## src/rtl/psr_condition_unit.sv

```systemverilog
// Program status register and condition evaluation for the ID stage.
// Captures ALU flags on S-bit instructions, resolves branches, and squashes IF after a taken branch.
module psr_condition_unit #(
  parameter logic [3:0] FLAG_RST = 4'b0000
) (
  input  logic       clk,
  input  logic       reset,
  input  logic       alu_n,
  input  logic       alu_z,
  input  logic       alu_c,
  input  logic       alu_v,
  input  logic       s_bit_ex,
  input  logic       stall,
  input  logic [3:0] cond_id,
  input  logic       branch_id,
  input  logic       link_id,
  output logic [3:0] flags,
  output logic       carry_in,
  output logic       cond_true,
  output logic       branch_taken,
  output logic       link_we,
  output logic       flush_if
);

  typedef enum logic {
    IDLE  = 1'b0,
    FLUSH = 1'b1
  } state_t;

  state_t     state_reg;
  logic [3:0] flags_reg;
  logic       flush_reg;
  logic [3:0] alu_flags;
  logic [3:0] eff_flags;
  logic       eff_n, eff_z, eff_c, eff_v;

  assign alu_flags = {alu_n, alu_z, alu_c, alu_v};

  // An S-bit instruction in EX forwards its flags to the ID condition check,
  // even while stalled, so the check always sees the newest PSR value.
  assign eff_flags = s_bit_ex ? alu_flags : flags_reg;
  assign eff_n     = eff_flags[3];
  assign eff_z     = eff_flags[2];
  assign eff_c     = eff_flags[1];
  assign eff_v     = eff_flags[0];

  always_comb begin
    cond_true = 1'b0;
    case (cond_id)
      4'h0: cond_true = eff_z;
      4'h1: cond_true = !eff_z;
      4'h2: cond_true = eff_c;
      4'h3: cond_true = !eff_c;
      4'h4: cond_true = eff_n;
      4'h5: cond_true = !eff_n;
      4'h6: cond_true = eff_v;
      4'h7: cond_true = !eff_v;
      4'h8: cond_true = eff_c && !eff_z;
      4'h9: cond_true = !eff_c || eff_z;
      4'hA: cond_true = (eff_n == eff_v);
      4'hB: cond_true = (eff_n != eff_v);
      4'hC: cond_true = !eff_z && (eff_n == eff_v);
      4'hD: cond_true = eff_z || (eff_n != eff_v);
      4'hE: cond_true = 1'b1;
      default: cond_true = 1'b0;
    endcase
  end

  // The instruction in ID during FLUSH is on the wrong path and must not branch.
  assign branch_taken = branch_id && cond_true && !stall && (state_reg == IDLE);
  assign link_we      = branch_taken && link_id;

  always_ff @(posedge clk or posedge reset) begin
    if (reset) begin
      flags_reg <= FLAG_RST;
      state_reg <= IDLE;
      flush_reg <= 1'b0;
    end else if (!stall) begin
      if (s_bit_ex) begin
        flags_reg <= alu_flags;
      end
      case (state_reg)
        IDLE: begin
          if (branch_taken) begin
            state_reg <= FLUSH;
            flush_reg <= 1'b1;
          end
        end
        FLUSH: begin
          state_reg <= IDLE;
          flush_reg <= 1'b0;
        end
        default: begin
          state_reg <= IDLE;
          flush_reg <= 1'b0;
        end
      endcase
    end
  end

  assign flags    = flags_reg;
  assign carry_in = flags_reg[1];
  assign flush_if = flush_reg;

endmodule

```

## config.mk

```make
export PLATFORM = asap7
export DESIGN_NAME = psr_condition_unit
export DESIGN_NICKNAME = d
export VERILOG_FILES = /design/src/rtl/psr_condition_unit.sv
export SDC_FILE = /design/constraint.sdc
export NUM_CORES = 1
export LEC_CHECK = 0
export BUFFER_PORTS_ARGS = -buffer_cell BUFx2_ASAP7_75t_R
export CORE_UTILIZATION = 46
export CORNER = TC
export CTS_CLUSTER_DIAMETER = 30
export DETAILED_ROUTE_END_ITERATION = 8
export HOLD_SLACK_MARGIN = 15.0
export PLACE_DENSITY = 0.86
export SYNTH_ARGS = -nofsm -noshare
export SYNTH_HDL_FRONTEND = slang
export SYNTH_SLANG_ARGS = --single-unit
```

## constraint.sdc

```tcl
# times in ps, capacitances in fF
create_clock -name clk -period 340 [get_ports clk]
set_clock_uncertainty 5 [all_clocks]
set_input_delay 68 -clock clk [delete_from_list [all_inputs] [get_ports clk]]
set_output_delay 68 -clock clk [all_outputs]
set_load 0.5 [all_outputs]
```

After elaboration in Yosys (flattened, before gate mapping)
Index checks and enable logic that the tools add are counted.
Operators by class
  bitwise operators: 2
  eq/ne operators: 17
  reduce and logical (&&, ||, !) cells: 15
  mux-type cells: 6
Operators with widths (count)
  $eq A4 B4 Y1 const B: 7
  $eq A4 B3 Y1 const B: 4
  $pmux W1 S15: 1
  $eq A4 B2 Y1 const B: 2
  $logic_and A1 B1 Y1: 6
  $logic_not A1 Y1: 5
  $eq A4 B1 Y1 const B: 1
  $logic_not A4 Y1: 1
  $mux W4: 1
  $pmux W1 S2: 2
  $logic_or A1 B1 Y1: 2
  $mux W1: 2
  $ne A2 B2 Y1 const B: 1
  $not A1 Y1: 2
  $reduce_and A2 Y1: 1
  $eq A1 B1 Y1: 1
  $ne A1 B1 Y1: 1
Storage, ports and cells
  word-level logic and storage cells: 43
  bits of input ports: 14
  register bits: 6

Logic depth before layout (Yosys ltp)
Gate-level depths: netlist (run 1).
  depth after elaboration: 9
  mapped depth: 7

Worst setup path before layout (run 1)
No wires, ideal clock.
  kind: register to output
  from: register flags_reg[0] (netlist: flags[0])
  to: output port link_we
  stages on the path, launching flop included: 7
  arrival time: 276.9 ps
  slack: -9.9 ps
  required time: 267.0 ps
  path through: DFFASRHQNx1 > XNOR2x1 > OR4x1 > AO22x1 > OA211x2 > OA211x2 > OA211x2
On the way
  cells in the longest elaborated chain, start to end: 8
  elaborated cells on any way between the ends: 11
RTL lines
  start: declaration: RTL line 31  | logic [3:0] flags_reg;
  start signal: assignment: RTL line 80  | flags_reg <= alu_flags;
  $mux W4 (*)
  $ne A1 B1 Y1 or $eq A1 B1 Y1 (tied branches)
  $logic_or A1 B1 Y1 or $logic_and A1 B1 Y1 (tied branches): RTL line 63, 62
  $pmux W1 S15 (*): RTL line 49  | case (cond_id)
  $logic_and A1 B1 Y1 (*) (3 in series): RTL line 70  | assign branch_taken = branch_id && cond_true && !stall && (state_reg == IDLE);
  $logic_and A1 B1 Y1 (*): RTL line 71  | assign link_we = branch_taken && link_id;
  end: declaration: RTL line 21  | output logic link_we,
Mark *: on every way between the ends. The rest lies on a longest branch, timed or not.

Final worst setup path (run 1)
Ends and elaborated chain as after synthesis.

==> results of run 1 <==
==> worst max-delay path, cell delays in order, from the launching register on <==
cell and delay, ps:
DFFASRHQNx1 66, XNOR2x1 30, OR4x1 38, AO22x1 27, OA211x2 36, OA211x2 35, OA211x2 33, BUFx3 18
==> routing by layer <==
metal	track usage, %	vias to the layer above
M7	0	-
M6	0	0
M5	1.33	0
M4	3.90	6
M3	12.3	51
M2	13.0	464
M1	-	362
==> worst paths after layout <==
kind                           start   endpoint  slack, ps  depth (start not counted)
setup / recovery            flags[0]    link_we        -51                          7
hold / removal                 reset   flags[0]         37                          2
setup reg to reg            flags[0]  state_reg         84                          6
hold reg to reg            state_reg  state_reg         89                          3
max in group asynchronous      reset   flags[3]        281                          2
min in group clk               alu_c   flags[1]         53                          2
==> metrics by stage <==
step	total power, uW	utilization (%)	setup WS (ps)	cell area [um^2]	hold WS, ps
2_1_floorplan	55.4	-	-4.50	9.49	54.5
3_3_place_gp	71.9	68.3	-37.9	13.1	73.9
3_5_place_dp	72.6	68.3	-39.3	13.1	74.5
4_1_cts	89.3	70.1	-55.1	13.4	36.4
5_1_grt	94.3	70.6	-62.5	13.5	36.5
6_report	89.9	70.6	-51.1	13.5	36.6
==> logic make-up after synthesis <==
family / count (synthesis) / share of synthesized area [%]
AND/OR/NAND/NOR: 32 / 32.4
buffers and inverters: 16 / 10.2
XOR/XNOR: 2 / 3.62
AO/OA/AOI/OAI: 25 / 28.8
other: 1 / 0.472
flip-flops: 6 / 24.5
==> timing repair <==
action                     CTS  global route
pin swaps                    2             2
cloned                       0             0
setup endpoints to repair    3             3
setup buffers                1             1
gates resized for setup      3             0
hold buffers                 0             0
==> cell type report <==
cell class / instances / area, um^2
Sequential cell: 6 / 2.27
Fill cell: 121 / 5.63
Tie cell: 6 / 0.262
Multi-Input combinational cell: 59 / 6.01
Tap cell: 32 / 0.933
Timing Repair Buffer: 40 / 3.22
Inverter: 13 / 0.583
Clock buffer: 3 / 0.219
==> power by group <==
group / total [uW] / internal (uW) / switching (uW)
sequential: 25.0 / 22.5 / 2.50
combinational: 49.1 / 29.1 / 20.0
clock: 15.9 / 8.92 / 6.94
==> layout by cell type (no fill, tap or decap), types with 3 or more instances in the layout <==
cell type and instances:
BUFx2 22, DFFASRHQNx1 6, INVx1 12, OA21x2 5, TIEHIx1 6, NAND2x1 6
AO21x1 9, NOR2x1 6, OA211x2 4, BUFx3 21, AND2x2 7, AND3x1 3
==> metrics.cfg, run 1 <==
[status]
run_status = finished with violations
violations = negative setup slack

[clocking]
cts_root_buf = BUFx2
tritoncts_buffers = 3
worstSkewPairLatency_ps = 35
tritoncts = done
max-clock-path-buffers = 2
cts_sinks = 6
cts.htree.levels = 1
clkSlewWorstSetupHoldPaths_ps = 12

[timing]
setup-tns-final_ps = -135
max_slew.worst_pin.slew_ps = 50.4
final_count_of_hold_timing_violations = 0
slew_viol_final = 0
setup_viol = 3
final.period_utilization_pct = 115
timing.slew.headroom_pct = 84.2
grt_setup_unrepaired = true
setup_slack_ps = -51.1
clock.fmax_ghz = 2.56
finalWorstPathRequiredPeriod_ps = 391

[job]
timing.max_cap.violations = 0

[detailed_routing]
routed_wl_per_cell_um = 1.21
detailroute.via_count = 883
drt_pre_antenna_iters = 2
initialDrtViolationCount = 4
m4RoutedLength_um = 23
routed_wirelength_um = 193
wl_m3_um = 91
m2_wl_um = 72
vias_per_cell = 5.55
drtAntennaViolNets = 0
top_layer_used = M5
remaining_drc_errors = 0

[power_and_ir_drop]
powerDensity_nw_per_um2 = 6660
vdd_drop_max_mv = 3.23
leakage_uw = 0.0103

[die]
dieArea_um2 = 42.1
start_util_pct = 48.5
boundaryPins = 23
core-area_um2 = 19.1
std_cell_rows = 16
die_h_um = 6.49
chipWidth_um = 6.49

[layout]
final_cells = 159
num-nets-final = 143
antenna-diode-count = 0
layout_cell_share_with_drive_strength_beyond_1_pct = 51.2
largest_register_ffs = 4
area.growth.synth_to_final_pct = 45.6

[grt]
grt_pass1_vias = 857
grt-ovfl-total = 0
grt_start_max_net_pins = 8
grt_pass1_wl_um = 338
grt_util_all_layers_pct = 6.21

[min_path]
holdCritPathClass = in2async

[synthesis]
ys_dominant_reg_cell = DFFASRHQNx1
yosysWarningCount = 1
post_synth_instance_area_um2 = 9.27
synthArstFlopShare_pct = 100
synthesized_flop_and_latch_total = 6
synthCells = 82
synth_top_cells_by_count = 12 x INVx1, 9 x AO21x1, 7 x AND2x2
syn-mean-instance-area_um2 = 0.113
yosys.cell_count.top_type = INVx1
number_of_distinct_library_cells_after_synthesis = 26
leading_cell_types_by_total_area_after_synthesis = DFFASRHQNx1 25%, AO21x1 8.5%, AND2x2 6.6%, INVx1 5.7%, NAND2x1 5.7%
netlist.area_leader.share_pct = 24.5
cell_accounting_for_the_most_synthesized_area = DFFASRHQNx1
ys_seq_area_share_pct = 24.5

[placement]
cell_count_after_placement = 154
placement.io_buffers = 22
gp_routability_congestion = 0.493
post-dp-hpwl_um = 170

[critical_path]
timing.setup.critical_path_class = reg2out
crit_path_max_fanout = 3
cp.required_ps = 267
critical_path_arrival_ps = 318
worst_setup_path_end_kind = output port
cp-start-kind = register

No activity file was read; power rests on OpenSTA's default activity.
==> run 2, diff against run 1 <==
Settings changed: CORE_UTILIZATION 46 to 45, PLACE_DENSITY 0.86 to 0.85.
==> run 2 against run 1 <==
The flow still finishes with violations (negative setup slack). Register-to-register slack hardly changed. Non-clock buffer count is 2 lower. Die area is 1.5% higher. Sequential cell count stayed put. Clock-buffer cell count stayed put. Design area is 1.3% lower. Sequential power hardly changed. Critical path type unchanged.
==> metrics.cfg, run 2 (synthesis results as in run 1) <==
[clocking]
cts_root_buf = BUFx2  ; unchanged
cts.htree.levels = 1  ; unchanged
cts_sinks = 6  ; unchanged
tritoncts = done  ; unchanged
clkSlewWorstSetupHoldPaths_ps = 12  ; about the same
worstSkewPairLatency_ps = 36  ; was 35 ps
max-clock-path-buffers = 2  ; unchanged
tritoncts_buffers = 3  ; unchanged

[placement]
post-dp-hpwl_um = 173  ; was 170 um
gp_routability_congestion = 0.492  ; was 0.493
placement.io_buffers = 22  ; unchanged

[critical_path]
critical_path_arrival_ps = 320  ; was 318 ps
worst_setup_path_end_kind = output port  ; unchanged
crit_path_max_fanout = 3  ; unchanged
cp-start-kind = register  ; unchanged
timing.setup.critical_path_class = reg2out  ; unchanged
cp.required_ps = 267  ; about the same

[grt]
grt-ovfl-total = 0  ; unchanged
most_congested_layer_reported_by_global_routing = M3  ; was M2
grt_util_all_layers_pct = 5.98  ; was 6.21%
globalRoutem4Util_pct = 4.40  ; was 3.90%
groute.layer.m3.usage_pct = 13.0  ; was 12.3%
groute.layer.m2.usage_pct = 11.0  ; was 13.0%
grt_pass1_wl_um = 326  ; was 338 um
grt_pass1_vias = 842  ; was 857
grt_start_max_net_pins = 10  ; was 8

[layout]
layout_cell_share_with_drive_strength_beyond_1_pct = 50.4  ; was 51.2%
antenna-diode-count = 0  ; unchanged
multi_input_area_um2 = 6.01  ; unchanged
area.growth.synth_to_final_pct = 43.7  ; was 45.6%
final_common_cell = BUFx2  ; unchanged
num-nets-final = 141  ; was 143
layout.filler_cells = 118  ; was 121
util_after_layout_pct = 68.8  ; was 70.6%
most_frequent_cells_in_the_layout = 22 x BUFx2, 19 x BUFx3, 12 x INVx1  ; was 22 x BUFx2, 21 x BUFx3, 12 x INVx1
largest_register_ffs = 4  ; unchanged
register_area_um2 = 2.27  ; unchanged

[timing]
grt_setup_unrepaired = true  ; unchanged
clock.fmax_ghz = 2.55  ; was 2.56 GHz
setup_slack_ps = -52.5  ; was -51.1 ps
setup_viol = 3  ; unchanged
timing.slew.headroom_pct = 84.1  ; was 84.2%
setup-tns-final_ps = -139  ; was -135 ps
final.period_utilization_pct = 115  ; about the same
slew_viol_final = 0  ; unchanged
final_count_of_hold_timing_violations = 0  ; unchanged
max_slew.worst_pin.slew_ps = 50.9  ; was 50.4 ps
finalWorstPathRequiredPeriod_ps = 393  ; was 391 ps

[detailed_routing]
m4RoutedLength_um = 21  ; was 23 um
m2_wl_um = 73  ; was 72 um
drtAntennaViolNets = 0  ; unchanged
routed_wl_per_cell_um = 1.25  ; was 1.21 um
drt_pre_antenna_iters = 3  ; was 2
initialDrtViolationCount = 12  ; was 4
vias_per_cell = 5.32  ; was 5.55
wl_m3_um = 99  ; was 91 um
detailroute.via_count = 836  ; was 883
remaining_drc_errors = 0  ; unchanged
routed_wirelength_um = 196  ; was 193 um

[job]
timing.max_cap.violations = 0  ; unchanged

[die]
chipWidth_um = 6.54  ; was 6.49 um
start_util_pct = 47.9  ; was 48.5%
core-area_um2 = 19.4  ; was 19.1 um^2
std_cell_rows = 16  ; unchanged
dieArea_um2 = 42.8  ; was 42.1 um^2
boundaryPins = 23  ; unchanged
die_h_um = 6.54  ; was 6.49 um

[min_path]
holdCritPathClass = in2async  ; unchanged

[power_and_ir_drop]
powerDensity_nw_per_um2 = 6740  ; was 6660 nW/um^2
vdd_drop_max_mv = 2.72  ; was 3.23 mV
leakage_uw = 0.0101  ; was 0.0103 uW

[status]
run_status = finished with violations  ; unchanged
violations = negative setup slack  ; unchanged

-- run 2: critical path: stages, from the launching register on --
cell	delay [ps]
DFFASRHQNx1	66
XNOR2x1	30
OR4x1	38
AO22x1	27
OA211x2	36
OA211x2	35
OA211x2	33
BUFx3	18
-- run 2: area by class of cell --
| cell class | instances | share of cell area, % |
|---|---|---|
| flip-flops and latches | 6 | 17.1 |
| repair buffers | 38 | 22.9 |
| multi-input cells | 59 | 45.1 |
| clock buffers | 3 | 1.64 |
| inverters | 13 | 4.38 |
| tie cells | 6 | 1.97 |
| well taps | 32 | 7.00 |
-- run 2: power by group --
group	total [uW]	leakage, uW	switching [uW]	internal (uW)
Combinational	48.8	0.00882	20.1	28.7
Sequential	25.0	0.00104	2.55	22.5
Clock	16.0	0.000205	7.04	8.92
Total	89.8	0.0101	29.7	60.1
-- run 2: metal layers --
metal / part of all wire [%] / up-vias
M6: 0 / 0
M5: 0.51 / 0
M4: 11 / 4
M1: - / 358
M2: 37 / 438
M3: 51 / 36
M7: 0 / -
-- run 2: what timing repair did --
item / in CTS / in global routing
hold buffers: 0 / 0
gates resized for setup: 3 / 0
setup endpoints to repair: 3 / 3
pin swaps: 0 / 1
setup buffers: 0 / 1
-- run 2: worst paths after layout --
| kind | start | end | slack (ps) | depth (start not counted) |
|---|---|---|---|---|
| setup / recovery | flags[3] | link_we | -53 | 7 |
| min in group clk | alu_c | flags[1] | 52 | 2 |
| hold / removal | reset | flags[0] | 36 | 2 |
| max in group asynchronous | reset | flags[3] | 281 | 2 |
| hold reg to reg | state_reg | state_reg | 90 | 3 |
| setup reg to reg | flags[0] | flush_if | 84 | 6 |
-- run 2: stage by stage --
step           setup WS (ps)  power (uW)  instances  instance area, um^2  hold slack, ps
5_1_grt                -61.0        93.6        157                 13.3            36.6
3_5_place_dp           -40.5        72.7        153                 13.0            75.6
4_1_cts                -55.5        89.3        156                 13.2            37.2
2_1_floorplan          -4.50        55.4         87                 9.49            54.5
6_report               -52.5        89.8        157                 13.3            36.5
3_3_place_gp           -38.8        71.7        153                 13.0            74.3
==> run 3, diff against run 2 <==
--- a/config.mk
+++ b/config.mk
@@ -14,2 +14,3 @@
 export PLACE_DENSITY = 0.85
+export REMOVE_ABC_BUFFERS = 1
 export SYNTH_ARGS = -nofsm -noshare
==> constraint.sdc (replaced) <==
# times in ps, capacitances in fF
create_clock -name clk -period 340 [get_ports clk]
set_clock_uncertainty 5 [all_clocks]
set_input_delay 85 -clock clk [delete_from_list [all_inputs] [get_ports clk]]
set_output_delay 85 -clock clk [all_outputs]
set_load 0.5 [all_outputs]
==> run 3 against run 2 <==
The run still ends with negative setup slack unresolved. Sequential share of layout area fell by 0.65 points. Setup slack got worse by 21 ps. Register-to-register slack got worse by 17 ps. Sequential power barely moved. Non-clock buffer count rose by 5. Wire length rose by 8.7%. Combinational power rose by 6.1%. Power rose by 3.8%. Critical path depth did not move. Design area rose by 3.9%. Sequential cell count did not move. Critical path type unchanged.
==> metrics.cfg, run 3 (synthesis results as in run 1) <==
[clocking]
clkSlewWorstSetupHoldPaths_ps = 12  ; about the same
tritoncts_buffers = 3  ; unchanged
post_cts_hold_buffer_count = 0  ; unchanged
cts.htree.levels = 1  ; unchanged
worstSkewPairLatency_ps = 36  ; about the same
cts_sinks = 6  ; unchanged
cts_root_buf = BUFx2  ; unchanged
tritoncts = done  ; unchanged
max-clock-path-buffers = 2  ; unchanged

[grt]
grt-ovfl-total = 0  ; unchanged
grt_start_max_net_pins = 9  ; was 10
groute.layer.m2.usage_pct = 12.0  ; was 11.0%
grt_pass1_vias = 906  ; was 842
grt_util_all_layers_pct = 6.78  ; was 5.98%
groute.layer.m3.usage_pct = 15.3  ; was 13.0%
grt_pass1_wl_um = 363  ; was 326 um
most_congested_layer_reported_by_global_routing = M3  ; unchanged
globalRoutem4Util_pct = 3.50  ; was 4.40%

[power_and_ir_drop]
leakage_uw = 0.0108  ; was 0.0101 uW
clock_network_power_share_pct = 17.7  ; was 17.8%
netSwitchingFraction_pct = 33.1  ; about the same
comb_power_share_pct = 55.5  ; was 54.3%
powerDensity_nw_per_um2 = 6730  ; was 6740 nW/um^2
vdd_drop_max_mv = 2.99  ; was 2.72 mV
pwr-share-seq_pct = 26.8  ; was 27.9%
p_int_uw = 62.3  ; was 60.1 uW
p_switching_uw = 30.9  ; was 29.7 uW

[critical_path]
cp.required_ps = 250  ; was 267 ps
timing.critical_path.cells = XNOR2x1 > OR4x1 > AO22x1 > OA211x2 > OA211x2 > OA211x2 > BUFx3  ; unchanged
critical_path_arrival_ps = 323  ; was 320 ps
worst_r2r_endpoint = state_reg  ; was flush_if
timing.reg2reg.setup_slack_ps = 68  ; was 84 ps
crit_path_max_fanout = 3  ; unchanged
worst_setup_path_end_kind = output port  ; unchanged
crit_path_most_repeated_cell = OA211x2  ; unchanged
regToRegStartpoint = flags[0]  ; unchanged
critPathSlowestCell = DFFASRHQNx1  ; unchanged
timing.setup.critical_path_class = reg2out  ; unchanged
rr_worst_depth = 8  ; was 6
worst-path-buf-inv = 1  ; unchanged
cpLargestDelayFamily = compound AO/OA/AOI/OAI gates  ; unchanged
cp-start-kind = register  ; unchanged
critical_path.max_stage_delay_ps = 66  ; about the same

[timing]
finalWorstPathRequiredPeriod_ps = 413  ; was 393 ps
max_slew.worst_pin.slew_ps = 50.6  ; was 50.9 ps
final.hold.worst_slack_ps = 52.5  ; was 36.5 ps
clock.fmax_ghz = 2.42  ; was 2.55 GHz
setup_viol = 3  ; unchanged
timing.slew.headroom_pct = 84.2  ; was 84.1%
slew_viol_final = 0  ; unchanged
grt_setup_unrepaired = true  ; unchanged
setup-tns-final_ps = -202  ; was -139 ps
setup_slack_ps = -73.2  ; was -52.5 ps
final.period_utilization_pct = 122  ; was 115%
final_count_of_hold_timing_violations = 0  ; unchanged

[detailed_routing]
vias_per_cell = 5.53  ; was 5.32
routed_wl_per_cell_um = 1.31  ; was 1.25 um
detailroute.via_count = 896  ; was 836
drtAntennaViolNets = 0  ; unchanged
routed_wirelength_um = 213  ; was 196 um
remaining_drc_errors = 0  ; unchanged
initialDrtViolationCount = 10  ; was 12
drt_pre_antenna_iters = 4  ; was 3

[layout]
final_common_cell = BUFx3  ; was BUFx2
layout.filler_cells = 111  ; was 118
antenna-diode-count = 0  ; unchanged
post_route_cell_area_um2 = 13.9  ; was 13.3 um^2
layout_cell_share_with_drive_strength_beyond_1_pct = 52.3  ; was 50.4%
area.growth.synth_to_final_pct = 49.4  ; was 43.7%
most_frequent_cells_in_the_layout = 25 x BUFx3, 20 x BUFx2, 12 x INVx1  ; was 22 x BUFx2, 19 x BUFx3, 12 x INVx1
largest_register_ffs = 4  ; unchanged
num-nets-final = 146  ; was 141

[die]
dieArea_um2 = 42.8  ; unchanged
start_util_pct = 47.9  ; unchanged
core-area_um2 = 19.4  ; unchanged
boundaryPins = 23  ; unchanged
std_cell_rows = 16  ; unchanged
die_h_um = 6.54  ; unchanged
chipWidth_um = 6.54  ; unchanged

[placement]
post-dp-hpwl_um = 181  ; was 173 um
pre_cts_setup_slack_ps = -74.4  ; was -40.5 ps
placement.io_buffers = 22  ; unchanged
gp_routability_congestion = 0.507  ; was 0.492
postPlaceCellArea_um2 = 13.3  ; was 13.0 um^2

[job]
timing.max_cap.violations = 0  ; unchanged

[status]
run_status = finished with violations  ; unchanged
violations = negative setup slack  ; unchanged

[min_path]
holdCritPathClass = in2async  ; unchanged

-- run 3: cell count changes in the layout (fill, tap and decap cells not counted), sizes merged --
cell | previous run | this run
BUF | 41 | 46
-- run 3: power groups by stage --
stage | logic [uW] | clock network (uW) | registers, uW
global placement | 48.4 | 0 | 25.4
detailed placement | 49.2 | 0 | 25.4
global route | 54.1 | 17.8 | 25.3
floorplan | 27.3 | 0 | 25.9
CTS | 51.9 | 16.8 | 25.0
finish | 51.8 | 16.5 | 25.0
-- run 3: timing repair --
item / 4_1_cts / 5_1_grt
resized for setup: 6 / 0
pin swaps: 6 / 2
hold endpoints to repair: 0 / 0
setup buffers: 2 / 0
endpoints found under the setup margin: 3 / 3
cloned: 0 / 0
-- run 3: worst max path at each step --
stage | startpoint | endpoint | slack (ps) | cells past startpoint
6_report | flags[0] | link_we | -73 | 7
5_1_grt | flags[3] | link_we | -80 | 7
4_1_cts | flags[3] | link_we | -72 | 7
3_5_place_dp | s_bit_ex | link_we | -74 | 8
3_3_place_gp | cond_id[1] | link_we | -71 | 8
2_1_floorplan | flags[0] | link_we | -27 | 6
-- run 3: cell type report --
type	count	area (um^2)	area share, %
multi-input cells	59	6.01	43.4
repair buffers	43	3.57	25.8
flip-flops and latches	6	2.27	16.4
well taps	32	0.933	6.74
inverters	13	0.583	4.21
tie cells	6	0.262	1.89
clock buffers	3	0.219	1.58
-- run 3: routing by layer --
metal / vias to the layer above / wire length (um)
M1: 368 / -
M2: 462 / 71
M3: 52 / 113
M4: 14 / 20
M5: 0 / 8
M6: 0 / 0
M7: - / 0
-- run 3: worst reg2reg max path, stage delays in order (launching register included) --
cell and delay, ps:
DFFASRHQNx1 66, XNOR2x1 30, OR4x1 40, BUFx3 21, BUFx3 17, NAND2x1 9
OA211x2 27, OR2x2 21, AO21x1 19
-- run 3: per-stage QoR --
| step | total power [uW] | instances | util [%] |
|---|---|---|---|
| global placement | 73.7 | 157 | 68.8 |
| CTS | 93.7 | 162 | 71.5 |
| floorplan | 53.3 | 84 | - |
| global route | 97.3 | 162 | 71.5 |
| detailed placement | 74.6 | 157 | 68.8 |
| finish | 93.2 | 162 | 71.5 |
